## config.mk

```make
export PLATFORM = ihp-sg13g2
export DESIGN_NAME = prco_mem_arbiter
export DESIGN_NICKNAME = d
export VERILOG_FILES = /design/src/rtl/prco_mem_arbiter.sv
export SDC_FILE = /design/constraint.sdc
export NUM_CORES = 1
export LEC_CHECK = 0
export BUFFER_PORTS_ARGS = -buffer_cell sg13g2_buf_2
export CORE_ASPECT_RATIO = 0.9
export CORE_MARGIN = 20
export CORE_UTILIZATION = 46
export DETAILED_ROUTE_END_ITERATION = 10
export GPL_ROUTABILITY_DRIVEN = 0
export HOLD_SLACK_MARGIN = 0.1
export PLACE_DENSITY = 0.88
export REMOVE_ABC_BUFFERS = 1
export SYNTH_ARGS = -nofsm -noshare
export SYNTH_HDL_FRONTEND = slang
export SYNTH_SLANG_ARGS = --single-unit
```

## constraint.sdc

```tcl
create_clock -name i_clk -period 1 [get_ports i_clk]
set_input_delay 0.1 -clock i_clk [delete_from_list [all_inputs] [get_ports i_clk]]
set_output_delay 0.1 -clock i_clk [all_outputs]
set_load 0.02 [all_outputs]
```

## src/rtl/prco_mem_arbiter.sv

```systemverilog
// rtl/prco_mem_arbiter.sv - single-port memory arbiter between instruction fetch and data accesses
module prco_mem_arbiter #(
  parameter int STARVE_LIMIT = 4
) (
  input  logic        i_clk,
  input  logic        i_reset,
  input  logic        i_fetch_req,
  input  logic [15:0] i_fetch_addr,
  input  logic        i_flush,
  input  logic        i_data_req,
  input  logic        i_data_we,
  input  logic [15:0] i_data_addr,
  input  logic [15:0] i_data_wdata,
  output logic        q_fetch_gnt,
  output logic        q_data_gnt,
  output logic        q_fetch_valid,
  output logic        q_data_valid,
  output logic [15:0] q_fetch_data,
  output logic [15:0] q_data_rdata,
  output logic        q_mem_en,
  output logic        q_mem_we,
  output logic [15:0] q_mem_addr,
  output logic [15:0] q_mem_dina,
  input  logic [15:0] i_mem_douta,
  output logic        q_busy
);

  localparam logic [1:0] S_IDLE  = 2'd0;
  localparam logic [1:0] S_ISSUE = 2'd1;
  localparam logic [1:0] S_WAIT  = 2'd2;
  localparam logic [1:0] S_DONE  = 2'd3;

  // One extra bit so the counter can reach STARVE_LIMIT without wrapping.
  localparam int CW = $clog2(STARVE_LIMIT + 1) + 1;
  localparam logic [CW-1:0] LIMIT = CW'(STARVE_LIMIT);

  logic [1:0]    state_q, state_d;
  logic [15:0]   addr_q, addr_d;
  logic          we_q, we_d;
  logic [15:0]   wdata_q, wdata_d;
  logic          id_q, id_d;          // 1 = data access, 0 = fetch access
  logic          flush_q, flush_d;    // sticky: fetch response discarded
  logic [CW-1:0] starve_q, starve_d;
  logic [15:0]   fetch_data_q, fetch_data_d;
  logic [15:0]   data_rdata_q, data_rdata_d;

  logic pick_fetch;
  logic in_issue;
  logic in_done;

  assign in_issue = (state_q == S_ISSUE);
  assign in_done  = (state_q == S_DONE);

  // Fetch wins only when data is idle or data has already had its limit of grants.
  assign pick_fetch = i_fetch_req && (!i_data_req || (starve_q >= LIMIT));

  // Next-state, request latching and read-data capture.
  always_comb begin
    state_d      = state_q;
    addr_d       = addr_q;
    we_d         = we_q;
    wdata_d      = wdata_q;
    id_d         = id_q;
    flush_d      = flush_q;
    fetch_data_d = fetch_data_q;
    data_rdata_d = data_rdata_q;
    case (state_q)
      S_IDLE: begin
        flush_d = 1'b0;
        if (i_fetch_req || i_data_req) begin
          state_d = S_ISSUE;
          id_d    = !pick_fetch;
          if (pick_fetch) begin
            addr_d  = i_fetch_addr;
            we_d    = 1'b0;
            wdata_d = 16'h0000;
          end else begin
            addr_d  = i_data_addr;
            we_d    = i_data_we;
            wdata_d = i_data_wdata;
          end
        end
      end
      S_ISSUE: begin
        flush_d = flush_q | i_flush;
        state_d = we_q ? S_DONE : S_WAIT;
      end
      S_WAIT: begin
        flush_d = flush_q | i_flush;
        state_d = S_DONE;
        if (id_q) begin
          data_rdata_d = i_mem_douta;
        end else if (!flush_q && !i_flush) begin
          fetch_data_d = i_mem_douta;
        end
      end
      default: begin
        state_d = S_IDLE;
      end
    endcase
  end

  // Starvation counter: counts data grants while fetch waits, saturating at the limit.
  always_comb begin
    starve_d = starve_q;
    if (!i_fetch_req) begin
      starve_d = '0;
    end else if (in_issue && !id_q) begin
      starve_d = '0;
    end else if (in_issue && id_q && (starve_q < LIMIT)) begin
      starve_d = starve_q + 1'b1;
    end
  end

  // State registers with synchronous reset.
  always_ff @(posedge i_clk) begin
    if (i_reset) begin
      state_q      <= S_IDLE;
      addr_q       <= '0;
      we_q         <= 1'b0;
      wdata_q      <= '0;
      id_q         <= 1'b0;
      flush_q      <= 1'b0;
      starve_q     <= '0;
      fetch_data_q <= '0;
      data_rdata_q <= '0;
    end else begin
      state_q      <= state_d;
      addr_q       <= addr_d;
      we_q         <= we_d;
      wdata_q      <= wdata_d;
      id_q         <= id_d;
      flush_q      <= flush_d;
      starve_q     <= starve_d;
      fetch_data_q <= fetch_data_d;
      data_rdata_q <= data_rdata_d;
    end
  end

  // Memory port and handshake outputs are pure state decodes; a flush seen in
  // the DONE cycle itself still suppresses the fetch completion.
  assign q_mem_en      = in_issue;
  assign q_mem_we      = in_issue & we_q;
  assign q_mem_addr    = in_issue ? addr_q : 16'h0000;
  assign q_mem_dina    = in_issue ? wdata_q : 16'h0000;
  assign q_fetch_gnt   = in_issue & ~id_q;
  assign q_data_gnt    = in_issue & id_q;
  assign q_fetch_valid = in_done & ~id_q & ~flush_q & ~i_flush;
  assign q_data_valid  = in_done & id_q;
  assign q_fetch_data  = fetch_data_q;
  assign q_data_rdata  = data_rdata_q;
  assign q_busy        = (state_q != S_IDLE);

endmodule

```

==> impl.org, run 1 <==
** Power and ir drop
- After layout, the design draws a total of 7.461 mW.
- Peak VDD IR :: a little over 0.01 V
- Static leakage :: 294.7 nW
- Dividing total power by cell area gives a power density of 685.5 nW/um^2.

** Timing
- The max-slew violation total from the final report was 0.
- The routed design could run at a clock period as short as between 1000 and 1500 ps.
- Measured against its own limit, the worst slew margin works out to 0.9245.
- At the pin with the least slew margin, the transition time is 189.2 ps.
- The clock arrives with about 8.6 ps of skew.
- Setup violations remaining at the end of the flow were counted as 91.
- Setup repair after global routing could not meet its margin everywhere.
- In the final timing run, aggregate negative setup slack is -5580 ps.
- Pins over their fanout limit :: 1
- Achievable clock frequency :: 881.7 MHz
- Number of hold violations in the final report :: 0
- Final worst path period share :: 1.134
- Post-route setup slack :: -134.2 ps

** Clocking
- No sink is reached through more buffers than the 2 on the longest clock path.
- For the worst-skew pair, the clock arrives at the later sink with an insertion delay of 330 ps.
- The tree is rooted in a sg13g2_buf_4.
- Clock tree from TritonCTS :: done
- Number of sinks handled by clock tree synthesis :: 73
- Worst-path clk slew :: around 30 ps
- Max H-tree Level :: 4
- The number of clock buffers added by TritonCTS is 17.

** Route
- After detailed routing, the average wire length per cell comes to 26.05 um.
- The pre-antenna-repair detailed-routing pass consisted of 4 iterations.
- The routed design has 19040 um of wire.
- Total DRC errors in the routed layout :: 0
- Total vias in the final route :: 3879
- Antenna violation net count after detailed routing :: 0
- In the routed layout, each cell is associated on average with a via count of 5.306.
- After the first detailed-routing iteration, the DRC count stood at 239.

** Critical path
- Crit end category :: output pin
- Data arrival, critical path :: 1030 ps
- The worst setup path is launched from a flop.
- Slowest library cell on the worst path :: sg13g2_dfrbpq_2
- Depth of the critical timing path with buffers and inverters included :: 5
- Among the stages of the critical path, the cell type that occurs most often is sg13g2_buf_8.
- Along the worst path, the maximum fanout reaches 4.
- Slowest Stage Delay on Critical Path :: 190 ps
- Counting cells, the worst reg-to-reg path comes to 6.
- Delay-heaviest family, CP :: buffers and inverters
- The number of buffers and inverters on the critical path is 3.
- The critical path in this run is classified as reg -> out.
- Traced cell by cell, the critical path runs through nand2b_2 -> buf_8 -> buf_2 -> nor2_2 -> buf_8.
- CP required :: approximately 900 ps

** Finish
- Relative area change from synthesis to final layout :: 68.32%
- The finished cells cover ~11000 um^2.
- Post-layout net count :: 796
- Filler cells :: 485
- The finished layout holds between 700 and 800 standard cells, fillers aside.
- Share of layout cells above drive strength 1 :: 0.3981
- The repair_antennas step left the layout with diodes totalling 0.

** Synthesis
- Share of the yosys chip area belonging to registers :: 0.5530
- Summing every instance area after synthesis gives 6467 um^2.
- Among all cell types in the netlist, the one instantiated most often is sg13g2_nand2_1.
- Cell type with the largest total area after synthesis :: sg13g2_dfrbpq_1
- In this run, synthesis produced a sequential element count of 73.
- Cell count after synthesis :: 392
- Dividing the synthesized area by the synthesized cell count gives roughly 16 um^2.
- The number of different library cells used by synthesis comes to 29.
- Among all flip-flop cells after synthesis, the most frequent one is sg13g2_dfrbpq_1.
- Fraction of post-synthesis cell area in the top cell type by area :: 0.5530
- Ys Warns :: 1
- Leading post-synthesis cells by instance count :: sg13g2_nand2_1 (89), sg13g2_dfrbpq_1 (73), sg13g2_a21oi_1 (59), sg13g2_nor2_1 (28), sg13g2_inv_1 (21)
- Area contributors post-synth :: sg13g2_dfrbpq_1 (55%), sg13g2_nand2_1 (10%), sg13g2_a21oi_1 (8.3%)

** Floorplanning
- Initial standard-cell utilization of the core :: 0.4727
- I/O pin count :: 141
- The die is roughly 150 um tall.
- Width of the die :: between 150 and 200 um
- Full die area :: 25160 um^2
- After floorplanning, the core was divided into 29 placement rows.
- In this run the standard cell core region covers 13680 um^2.
- Across the placement rows, the number of tap cells is 0.

** Global route
- Pin count of the biggest net entering global routing :: 17
- GRT Overall Usage :: 0.09540
- The first global-routing pass estimated 26960 um of wire.
- The number of antenna violations at the first check in global routing was 0.
- Number of global-route vias before repair :: 3785
- Congestion Overflow GR :: 0

** Placement
- The count of buffers added on input and output ports is 140.
- Placed instance count :: 620
- Hpwl dp :: 12780 um
- Cell area reported after detailed placement :: approximately 8400 um^2
- OpenSTA, run right after detailed placement, puts the worst setup slack at -31.24 ps.

** Job
- Max-cap violations in this run came to 0.

** Worst hold path
- The worst hold path passes through 4 cells.
- Class of the tightest hold or removal check :: in -> reg

** Run status
- Run status :: finished, violations left
- Violated checks :: max-fanout violations, negative setup slack
[registers in the layout, summed over array words and instances (netlist names)]
register	count
flush_q	1
id_q	1
q_data_rdata	16
q_fetch_data	16
wdata_q	16
we_q	1
starve_q	4
addr_q	16
state_q	2
[routing by layer]
layer | wire length (um) | vias to the layer above | global-route usage
Metal1 | - | 1959 | -
Metal2 | 11010 | 1754 | 0.2680
Metal3 | 6580 | 166 | 0.1212
Metal5 | 0 | - | 0
Metal4 | 1452 | 0 | 0.007924
[worst register-to-register path, stage by stage (launching register included)]
cell,delay [ps]
sg13g2_dfrbpq_2,190
sg13g2_buf_2,120
sg13g2_nor2_2,130
sg13g2_nand2b_2,90
sg13g2_buf_4,100
sg13g2_buf_1,100
sg13g2_a221oi_1,190
[report_power, final]
group,switching [mW],internal (mW)
Combinational,0.580,0.633
Sequential,0.0484,4.17
Clock,0.808,1.23
[area by class of cell]
type,instances,area (um^2),area share
Clock buffer,17,391.9,0.03601
Clock inverter,7,38.10,0.003501
Inverter,21,121.6,0.01117
Multi-Input combinational cell,266,2654,0.2439
Sequential cell,73,3582,0.3291
Tie cell,73,529.8,0.04867
Timing Repair Buffer,274,3567,0.3277
[cell families after synthesis]
group                  Yosys count  synth area share
AO/OA/AOI/OAI                   87            0.1453
AND/OR/NAND/NOR                177            0.2247
XOR/XNOR                         2          0.004489
buffers and inverters           52           0.07127
flip-flops                      73            0.5530
other                            1          0.001122
[repair_timing]
action                     CTS  global route
setup endpoints to repair   61           108
cloned                       0             0
hold buffers                67             0
setup buffers                7            14
pin swaps                    1            36
resized for setup           54            82
hold endpoints to repair    68             0
[stage by stage]
stage	utilization	hold WS, ps
finish	0.7956	158.6
floorplan	-	149.9
CTS	0.7503	102.2
global route	0.7956	149.6
detailed placement	0.6114	261.8
global placement	0.6114	261.4
[placed cells by master (no fill, tap or decap), drive strengths merged, types with 2 or more instances in the layout]
cell / instances
nor3: 2
nand2b: 3
nand3: 18
inv: 28
dfrbpq: 73
a221oi: 16
nand2: 99
nor4: 2
a21oi: 70
buf: 224
and2: 19
dlygate4sd3: 67
nor2: 29
tiehi: 73
[final timing paths]
kind                            start                        to  slack, ps
max reg2reg   state_q[1]$_SDFFE_PP0P_   addr_q[10]$_SDFFE_PP0P_        -80
min reg2reg  starve_q[3]$_SDFFE_PP0P_  starve_q[3]$_SDFFE_PP0P_        280
min                       i_fetch_req  starve_q[3]$_SDFFE_PP0P_        160
max           state_q[1]$_SDFFE_PP0P_               q_fetch_gnt       -130
Power figures use the tool's default switching activity.
==> run 2, diff against run 1 <==
Settings changed: CELL_PAD_IN_SITES_DETAIL_PLACEMENT from default to 0, CELL_PAD_IN_SITES_GLOBAL_PLACEMENT from default to 1, CORE_UTILIZATION 46 to 35, PLACE_DENSITY 0.88 to 0.87.
==> run 2 against run 1 <==
Against the previous run: the flow still finishes with violations (max-fanout violations, negative setup slack); sequential power is essentially flat; critical path depth is 2 higher; final cell count up 0.96%; cell area is 5.2% higher; sequential share of layout area is 1.6 points lower; clock skew decreased by 6.4 ps; combinational power grew 6%; flip-flop and latch count did not move; core utilization shrank 15 points; count of clock-buffer cells in the layout is the same; power is 19% higher; die area rose by 23%; critical path type is now reg -> reg; largest power group unchanged; highest routed layer unchanged.
==> impl.org, run 2 (synthesis gave the netlist of run 1 again) <==
** Run status
- Run status: finished, violations left (unchanged).
- Violated checks :: max-fanout violations, negative setup slack (unchanged)

** Timing
- Slew at the pin closest to its max-slew limit :: 189.5 ps (was 189.2 ps)
- The number of setup violations in the final report was 86 (was 91).
- The relative max-transition margin is 0.9244 (was 0.9245).
- The clock period minus worst slack is 1119 ps (was 1134 ps).
- Hold_ws :: 173.6 ps (was 158.6 ps)
- RSZ-0062 raised after global routing :: true (unchanged)
- The max-fanout violation count came to 1 (unchanged).
- Final worst path period share :: 1.119 (was 1.134)
- Final Slew Violations :: 0 (unchanged)
- Skew final :: 2.170 ps (was 8.582 ps)
- The upper clock frequency limit is 894.1 MHz (was 881.7 MHz).
- Number of hold violations in the final report :: 0 (unchanged)
- The final worst-path setup slack came to -118.5 ps (was -134.2 ps).
- Post-route setup TNS :: -4289 ps (was -5580 ps)

** Power and ir drop
- The internal power was 7.294 mW (was 6.025 mW).
- The switching power total is 1.607 mW (was 1.436 mW).
- The part of the total power dissipated in the clock network was 0.382 (was 0.273).
- The ratio of total power to cell area is 777.2 nW/um^2 (was 685.5 nW/um^2).
- Combinational cell fraction of total power :: 0.144 (was 0.162)
- The total leakage power is 516.5 nW (was 294.7 nW).
- The peak supply drop is 0.07358 V (was 0.01012 V).
- The total power draw was 8.902 mW (was 7.461 mW).
- The switching portion of total power came to 0.1805 (was 0.1924).
- The proportion of power drawn by flip-flops and latches came to 0.474 (was 0.565).

** Finish
- The final-layout fill cell count is 866 (was 485).
- The fraction of final layout cells with drive strength greater than 1 is 0.3767 (was 0.3981).
- Final instance area :: 11450 um^2 (was 10880 um^2)
- The most common cell after layout, fill and taps aside was sg13g2_buf_2 (unchanged).
- The number of antenna cells inserted was 0 (unchanged).
- The number of cells in the finished layout apart from fillers came to 738 (was 731).
- Post-layout net count :: 803 (was 796)
- Relative area change from synthesis to final layout :: 77.13% (was 68.32%)
- Most frequent cells in the layout :: sg13g2_buf_2 (131), sg13g2_nand2_1 (85), sg13g2_tiehi (73) (was sg13g2_buf_2 (137), sg13g2_tiehi (73), sg13g2_nand2_1 (70), sg13g2_dfrbpq_1 (70), sg13g2_dlygate4sd3_1 (67))

** Clocking
- CTS Buffer Depth :: 2 (unchanged)
- The total clock buffers created by CTS came to 17 (unchanged).
- Clk Tree Root Cell :: sg13g2_buf_8 (was sg13g2_buf_4)
- The clock network latency to the later pin of the worst-skew pair is 290 ps (was 330 ps).
- Clock tree from TritonCTS :: done (unchanged)
- Max H-tree Level :: 4 (unchanged)
- The clock edge transition at the registers on the reported setup and hold paths came to 30 ps (about the same).
- The number of sinks handled by clock tree synthesis was 73 (unchanged).

** Critical path
- The most prevalent standard cell on the critical path was sg13g2_buf_8 (unchanged).
- Crit end category :: flop (was output pin)
- CP required :: 1130 ps (was 900 ps)
- Worst-path cell chain :: buf_1 -> buf_8 -> nor2_2 -> nand2b_1 -> buf_8 -> buf_8 -> a221oi_1 (was nand2b_2 -> buf_8 -> buf_2 -> nor2_2 -> buf_8)
- Type of element launching the critical path :: flop (unchanged)
- WS Path Type :: reg -> reg (was reg -> out)
- The slowest cell on the critical path is sg13g2_dfrbpq_2 (unchanged).
- Data arrival, critical path :: 1250 ps (was 1030 ps)
- The worst-path maximum fanout is 8 (was 4).
- The delay of the slowest cell on the worst path was 180 ps (was 190 ps).

** Placement
- Hpwl dp :: 12830 um (was 12780 um)
- Placed instance count :: 626 (was 620)
- Cell area reported after detailed placement :: 8482 um^2 (was 8364 um^2)
- Buffers on Ports :: 140 (unchanged)

** Route
- The violation count after the first detailed-route iteration is 155 (was 239).
- The first-pass iteration count of the detailed router came to 4 (unchanged).
- The remaining number of nets flagged by the antenna check after routing came to 0 (unchanged).
- Aggregate routed wire length :: 17760 um (was 19040 um)
- The post-detailed-route wirelength per cell is 24.06 um (was 26.05 um).
- Total vias in the final route :: 3666 (was 3879)
- The via density per instance was 4.967 (was 5.306).
- Total DRC errors in the routed layout :: 0 (unchanged)

** Global route
- Global-route wire length before repair :: 26450 um (was 26960 um)
- The global router's overall resource usage is 0.07592 (was 0.09540).
- Pin count of the biggest net entering global routing :: 17 (unchanged)
- Antenna violations before repair :: 0 (unchanged)
- Congestion Overflow GR :: 0 (unchanged)
- Number of global-route vias before repair :: 3929 (was 3785)

** Floorplanning
- The height of the die is 169.0 um (was 152.5 um).
- The standard cell core area came to 17840 um^2 (was 13680 um^2).
- The number of well taps was 0 (unchanged).
- Initial standard-cell utilization of the core :: 0.3624 (was 0.4727)
- The top-level I/O count is 141 (unchanged).
- The area of the die is 30970 um^2 (was 25160 um^2).
- The die span in x was 183.3 um (was 165.0 um).
- The row count is 33 (was 29).

** Worst hold path
- The worst hold-check path type was in -> reg (unchanged).

** Job
- Number of maximum-capacitance violations :: 0 (unchanged)
[run 2: final timing paths]
path,slack [ps],depth (start not counted),to,from
worst max register to register,-120,7,addr_q[5]$_SDFFE_PP0P_,state_q[1]$_SDFFE_PP0P_
worst min-delay path,170,4,starve_q[2]$_SDFFE_PP0P_,i_fetch_req
worst max-delay path,-120,7,addr_q[5]$_SDFFE_PP0P_,state_q[1]$_SDFFE_PP0P_
worst min register to register,290,2,we_q$_SDFFE_PP0P_,we_q$_SDFFE_PP0P_
[run 2: timing repair]
| item | 4_1_cts | 5_1_grt |
|---|---|---|
| hold buffers | 67 | 0 |
| pin swaps | 8 | 55 |
| setup endpoints to repair | 74 | 106 |
| setup buffers | 9 | 13 |
| gates resized for setup | 61 | 71 |
| hold endpoints to repair | 66 | 0 |
[run 2: power by group through the flow]
stage          Sequential, mW  Combinational [mW]  Clock (mW)
2_1_floorplan            4.26               0.347           0
6_report                 4.22                1.28        3.40
3_5_place_dp             4.25               0.766           0
3_3_place_gp             4.25               0.751           0
4_1_cts                  4.22                1.09        3.47
5_1_grt                  4.23                1.38        3.58
[run 2: area by class of cell]
cell class / count / area, um^2 / share of cell area
multi-input combinational: 266 / 2620 / 0.2287
clock buffer: 17 / 749.3 / 0.06542
sequential: 73 / 3582 / 0.3127
clock inverter: 7 / 38.10 / 0.003326
timing repair buffer: 281 / 3814 / 0.3330
inverter: 21 / 121.6 / 0.01061
tie: 73 / 529.8 / 0.04625
[run 2: routing by layer]
layer   global-route usage  wire length [um]
Metal4                   0               358
Metal5                   0                 0
Metal3              0.1069              6994
Metal2              0.2093             10400
[run 2: worst max-delay path, delay by kind of cell, from the launching register on]
family                 cells  cell delay, ps
AOI/OAI and AO/OA          1             180
DFF                        1             180
and+or+nand+nor            2             220
buffers and inverters      4             380
[run 2: per-stage QoR]
step	worst slack, ps	util
after floorplan	-400.3	-
final	-118.5	0.6420
after global routing	-175.2	0.6420
after detailed placement	-73.59	0.4754
after global placement	0.5528	0.4754
after CTS	-131.6	0.6078
==> run 3, diff against run 2 <==
Settings changed: CORE_MARGIN 20 to default, PLACE_DENSITY 0.87 to default, PLACE_DENSITY_LB_ADDON from default to 0.05, SKIP_CTS_REPAIR_TIMING from default to 1.
==> run 3 against run 2 <==
Against the previous run: the run still ends with max-fanout violations, negative setup slack unresolved; fmax up 5.1%; flip-flop and latch count stayed put; core utilization fell by 2.7 points; worst setup slack better by 54 ps; cell area decreased by 4.5%; sequential share of layout area rose by 1.5 points; hold slack got worse by 25 ps; register-to-register slack better by 120 ps; critical path type is now reg -> out; final cell count fell by 2.0%; wire length fell by 11%; non-clock buffer count shrank 15.
==> impl.org, run 3 (synthesis gave the netlist of run 1 again) <==
** Run status
- Run status: finished, violations left (unchanged).
- Violated checks :: max-fanout violations, negative setup slack (unchanged)

** Power and ir drop
- The part of the total power dissipated in the clock network came to 0.390 (was 0.382).
- The internal power came to 7.163 mW (was 7.294 mW).
- Power Dens Cells :: 797.2 nW/um^2 (was 777.2 nW/um^2)
- The switching power total is 1.552 mW (was 1.607 mW).
- The total leakage power came to 524.5 nW (was 516.5 nW).
- Peak VDD IR :: 0.01094 V (was 0.07358 V)
- Switching power share of the total :: 0.1781 (was 0.1805)
- The part of the total power dissipated in combinational logic was 0.126 (was 0.144).
- Sequential cell fraction of total power :: 0.484 (was 0.474)

** Placement
- The cell count after placement was 625 (was 626).
- Buffers on Ports :: 140 (unchanged)
- Hpwl dp :: 11880 um (was 12830 um)

** Floorplanning
- Vertical extent of the die :: 164.0 um (was 169.0 um)
- Initial standard-cell utilization of the core :: 0.3636 (was 0.3624)
- I/O pin count :: 141 (unchanged)
- CORE AREA :: 17780 um^2 (was 17840 um^2)
- Width of the die :: 178.3 um (was 183.3 um)
- The row count is 33 (unchanged).
- The area of the die came to 29230 um^2 (was 30970 um^2).
- The number of well taps came to 0 (unchanged).

** Job
- The number of max-capacitance violations reported came to 0 (unchanged).

** Route
- Vias/cell :: 4.777 (was 4.967)
- Total vias in the final route :: 3454 (was 3666)
- Aggregate routed wire length :: 15820 um (was 17760 um)
- Number of iterations in the first detailed-routing pass :: 4 (unchanged)
- The violation count after the first detailed-route iteration was 99 (was 155).
- Avg WL per Cell :: 21.89 um (was 24.06 um)
- Antenna violation net count after detailed routing :: 0 (unchanged)
- The total DRC errors in the routed layout is 0 (unchanged).

** Global route
- Congestion Overflow GR :: 0 (unchanged)
- GRT Overall Usage :: 0.07001 (was 0.07592)
- Pin count of the biggest net entering global routing :: 17 (unchanged)
- The number of antenna violations at the first check in global routing is 0 (unchanged).
- Global-route wire length before repair :: 23020 um (was 26450 um)
- Number of global-route vias before repair :: 3557 (was 3929)

** Timing
- Finish-stage setup viols :: 35 (was 86)
- The clock period minus worst slack was 1064 ps (was 1119 ps).
- The relative max-transition margin came to 0.9124 (was 0.9244).
- RSZ-0062 raised after global routing :: true (unchanged)
- Skew final :: 2.314 ps (was 2.170 ps)
- The max-fanout violation count came to 1 (unchanged).
- The slew at the pin with the worst max-slew slack came to 219.7 ps (was 189.5 ps).
- Final Slew Violations :: 0 (unchanged)
- Achievable clock frequency :: 939.6 MHz (was 894.1 MHz)
- The final clock period utilization by the worst path was 1.064 (was 1.119).
- Post-route setup slack :: -64.31 ps (was -118.5 ps)
- The final-report hold violation count is 0 (unchanged).

** Clocking
- Max H-tree Level :: 4 (unchanged)
- Clock latency on the worst-skew pair :: 290 ps (about the same)
- Worst-path clk slew :: 30 ps (about the same)
- The total clock buffers created by CTS was 17 (unchanged).
- The number of sinks handled by clock tree synthesis was 73 (unchanged).
- CTS Buffer Depth :: 2 (unchanged)
- The buffer type at the clock tree root is sg13g2_buf_8 (unchanged).
- Clock tree from TritonCTS :: done (unchanged)

** Critical path
- Type of element launching the critical path :: flop (unchanged)
- The worst endpoint required time was 900 ps (was 1130 ps).
- The element type at the critical path end is an output pin (was flop).
- Data arrival, critical path :: 960 ps (was 1250 ps)
- Worst-path cell chain :: nand2b_2 -> buf_8 -> buf_8 -> nor2_2 -> buf_2 (was buf_1 -> buf_8 -> nor2_2 -> nand2b_1 -> buf_8 -> buf_8 -> a221oi_1)
- Crit path top cell by count :: sg13g2_buf_8 (unchanged)
- Critical-path maximum fanout :: 7 (was 8)
- WS Path Type :: reg -> out (was reg -> reg)
- The total buffers and inverters traversed by the critical path came to 3 (was 4).
- The delay of the slowest cell on the worst path was 180 ps (about the same).
- Slowest library cell on the worst path :: sg13g2_dfrbpq_2 (unchanged)
- Delay-heaviest family, CP :: buffers and inverters (unchanged)

** Finish
- Fin cells :: 723 (was 738)
- Diodes inserted :: 0 (unchanged)
- The fraction of final layout cells with drive strength greater than 1 is 0.3485 (was 0.3767).
- Most frequent cells in the layout: sg13g2_buf_2 (134), sg13g2_nand2_1 (88), sg13g2_tiehi (73) (was sg13g2_buf_2 (131), sg13g2_nand2_1 (85), sg13g2_tiehi (73)).
- Most common cell after layout, fill and taps aside :: sg13g2_buf_2 (unchanged)
- Relative area change from synthesis to final layout :: 69.08% (was 77.13%)
- Final cell utilization of the core :: 0.6148 (was 0.6420)
- The final-layout fill cell count was 935 (was 866).
- Post-layout net count :: 788 (was 803)

** Worst hold path
- The worst hold-check path type is in -> reg (unchanged).
-- run 3: cell types whose count changed in the layout (fill, tap and decap cells not counted), moves of 5 or more --
cell and change:
sg13g2_a21oi_1 +12, sg13g2_a21oi_2 -12, sg13g2_buf_8 -9, sg13g2_buf_1 -7, sg13g2_buf_16 -5, sg13g2_nor2_1 +5, sg13g2_nor2_2 -5
-- run 3: tightest hold or removal path: stages --
cell and delay, ps:
sg13g2_buf_2 150, sg13g2_buf_8 120, sg13g2_a21oi_1 30
-- run 3: final timing paths --
| kind | from | end | slack (ps) | cells after the start |
|---|---|---|---|---|
| worst max-delay path | state_q[1]$_SDFFE_PP0P_ | q_mem_addr[0] | -60 | 5 |
| worst min-delay path | i_reset | wdata_q[4]$_SDFFE_PP0P_ | 150 | 3 |
| worst max register to register | state_q[1]$_SDFFE_PP0P_ | wdata_q[6]$_SDFFE_PP0P_ | 0 | 7 |
| worst min register to register | starve_q[3]$_SDFFE_PP0P_ | starve_q[3]$_SDFFE_PP0P_ | 280 | 2 |
-- run 3: stage by stage --
stage                     power (mW)  cell area (um^2)  hold WS, ps  setup TNS (ps)  setup WS, ps
after floorplan                4.605              6643        149.9          -19930        -400.3
after global routing           9.038             10930        148.5           -6410        -141.0
after detailed placement       5.031              8462        263.0          -551.9        -47.64
final                          8.716             10930        148.5           -1504        -64.31
after global placement         5.023              8462        264.2          -143.7        -19.37
after CTS                      8.483              9250       -44.88           -8645        -291.6
-- run 3: power groups by stage --
stage | Sequential [mW] | Combinational (mW) | Clock (mW)
2_1_floorplan | 4.26 | 0.347 | 0
3_3_place_gp | 4.25 | 0.777 | 0
3_5_place_dp | 4.25 | 0.782 | 0
4_1_cts | 4.21 | 0.784 | 3.48
5_1_grt | 4.23 | 1.19 | 3.61
6_report | 4.22 | 1.09 | 3.40
-- run 3: per-layer routing --
| layer | vias up | routed length [um] | global-route usage |
|---|---|---|---|
| Metal1 | 1938 | - | - |
| Metal2 | 1501 | 8553 | 0.1593 |
| Metal3 | 15 | 7212 | 0.1238 |
| Metal4 | 0 | 56 | 0 |
| Metal5 | - | 0 | 0 |
-- run 3: cell type report --
type | count | area, um^2 | area share
Tie cell | 73 | 529.8 | 0.04846
Clock inverter | 7 | 38.10 | 0.003485
Sequential cell | 73 | 3582 | 0.3276
Timing Repair Buffer | 266 | 3393 | 0.3103
Multi-Input combinational cell | 266 | 2522 | 0.2307
Clock buffer | 17 | 749.3 | 0.06854
Inverter | 21 | 119.8 | 0.01095
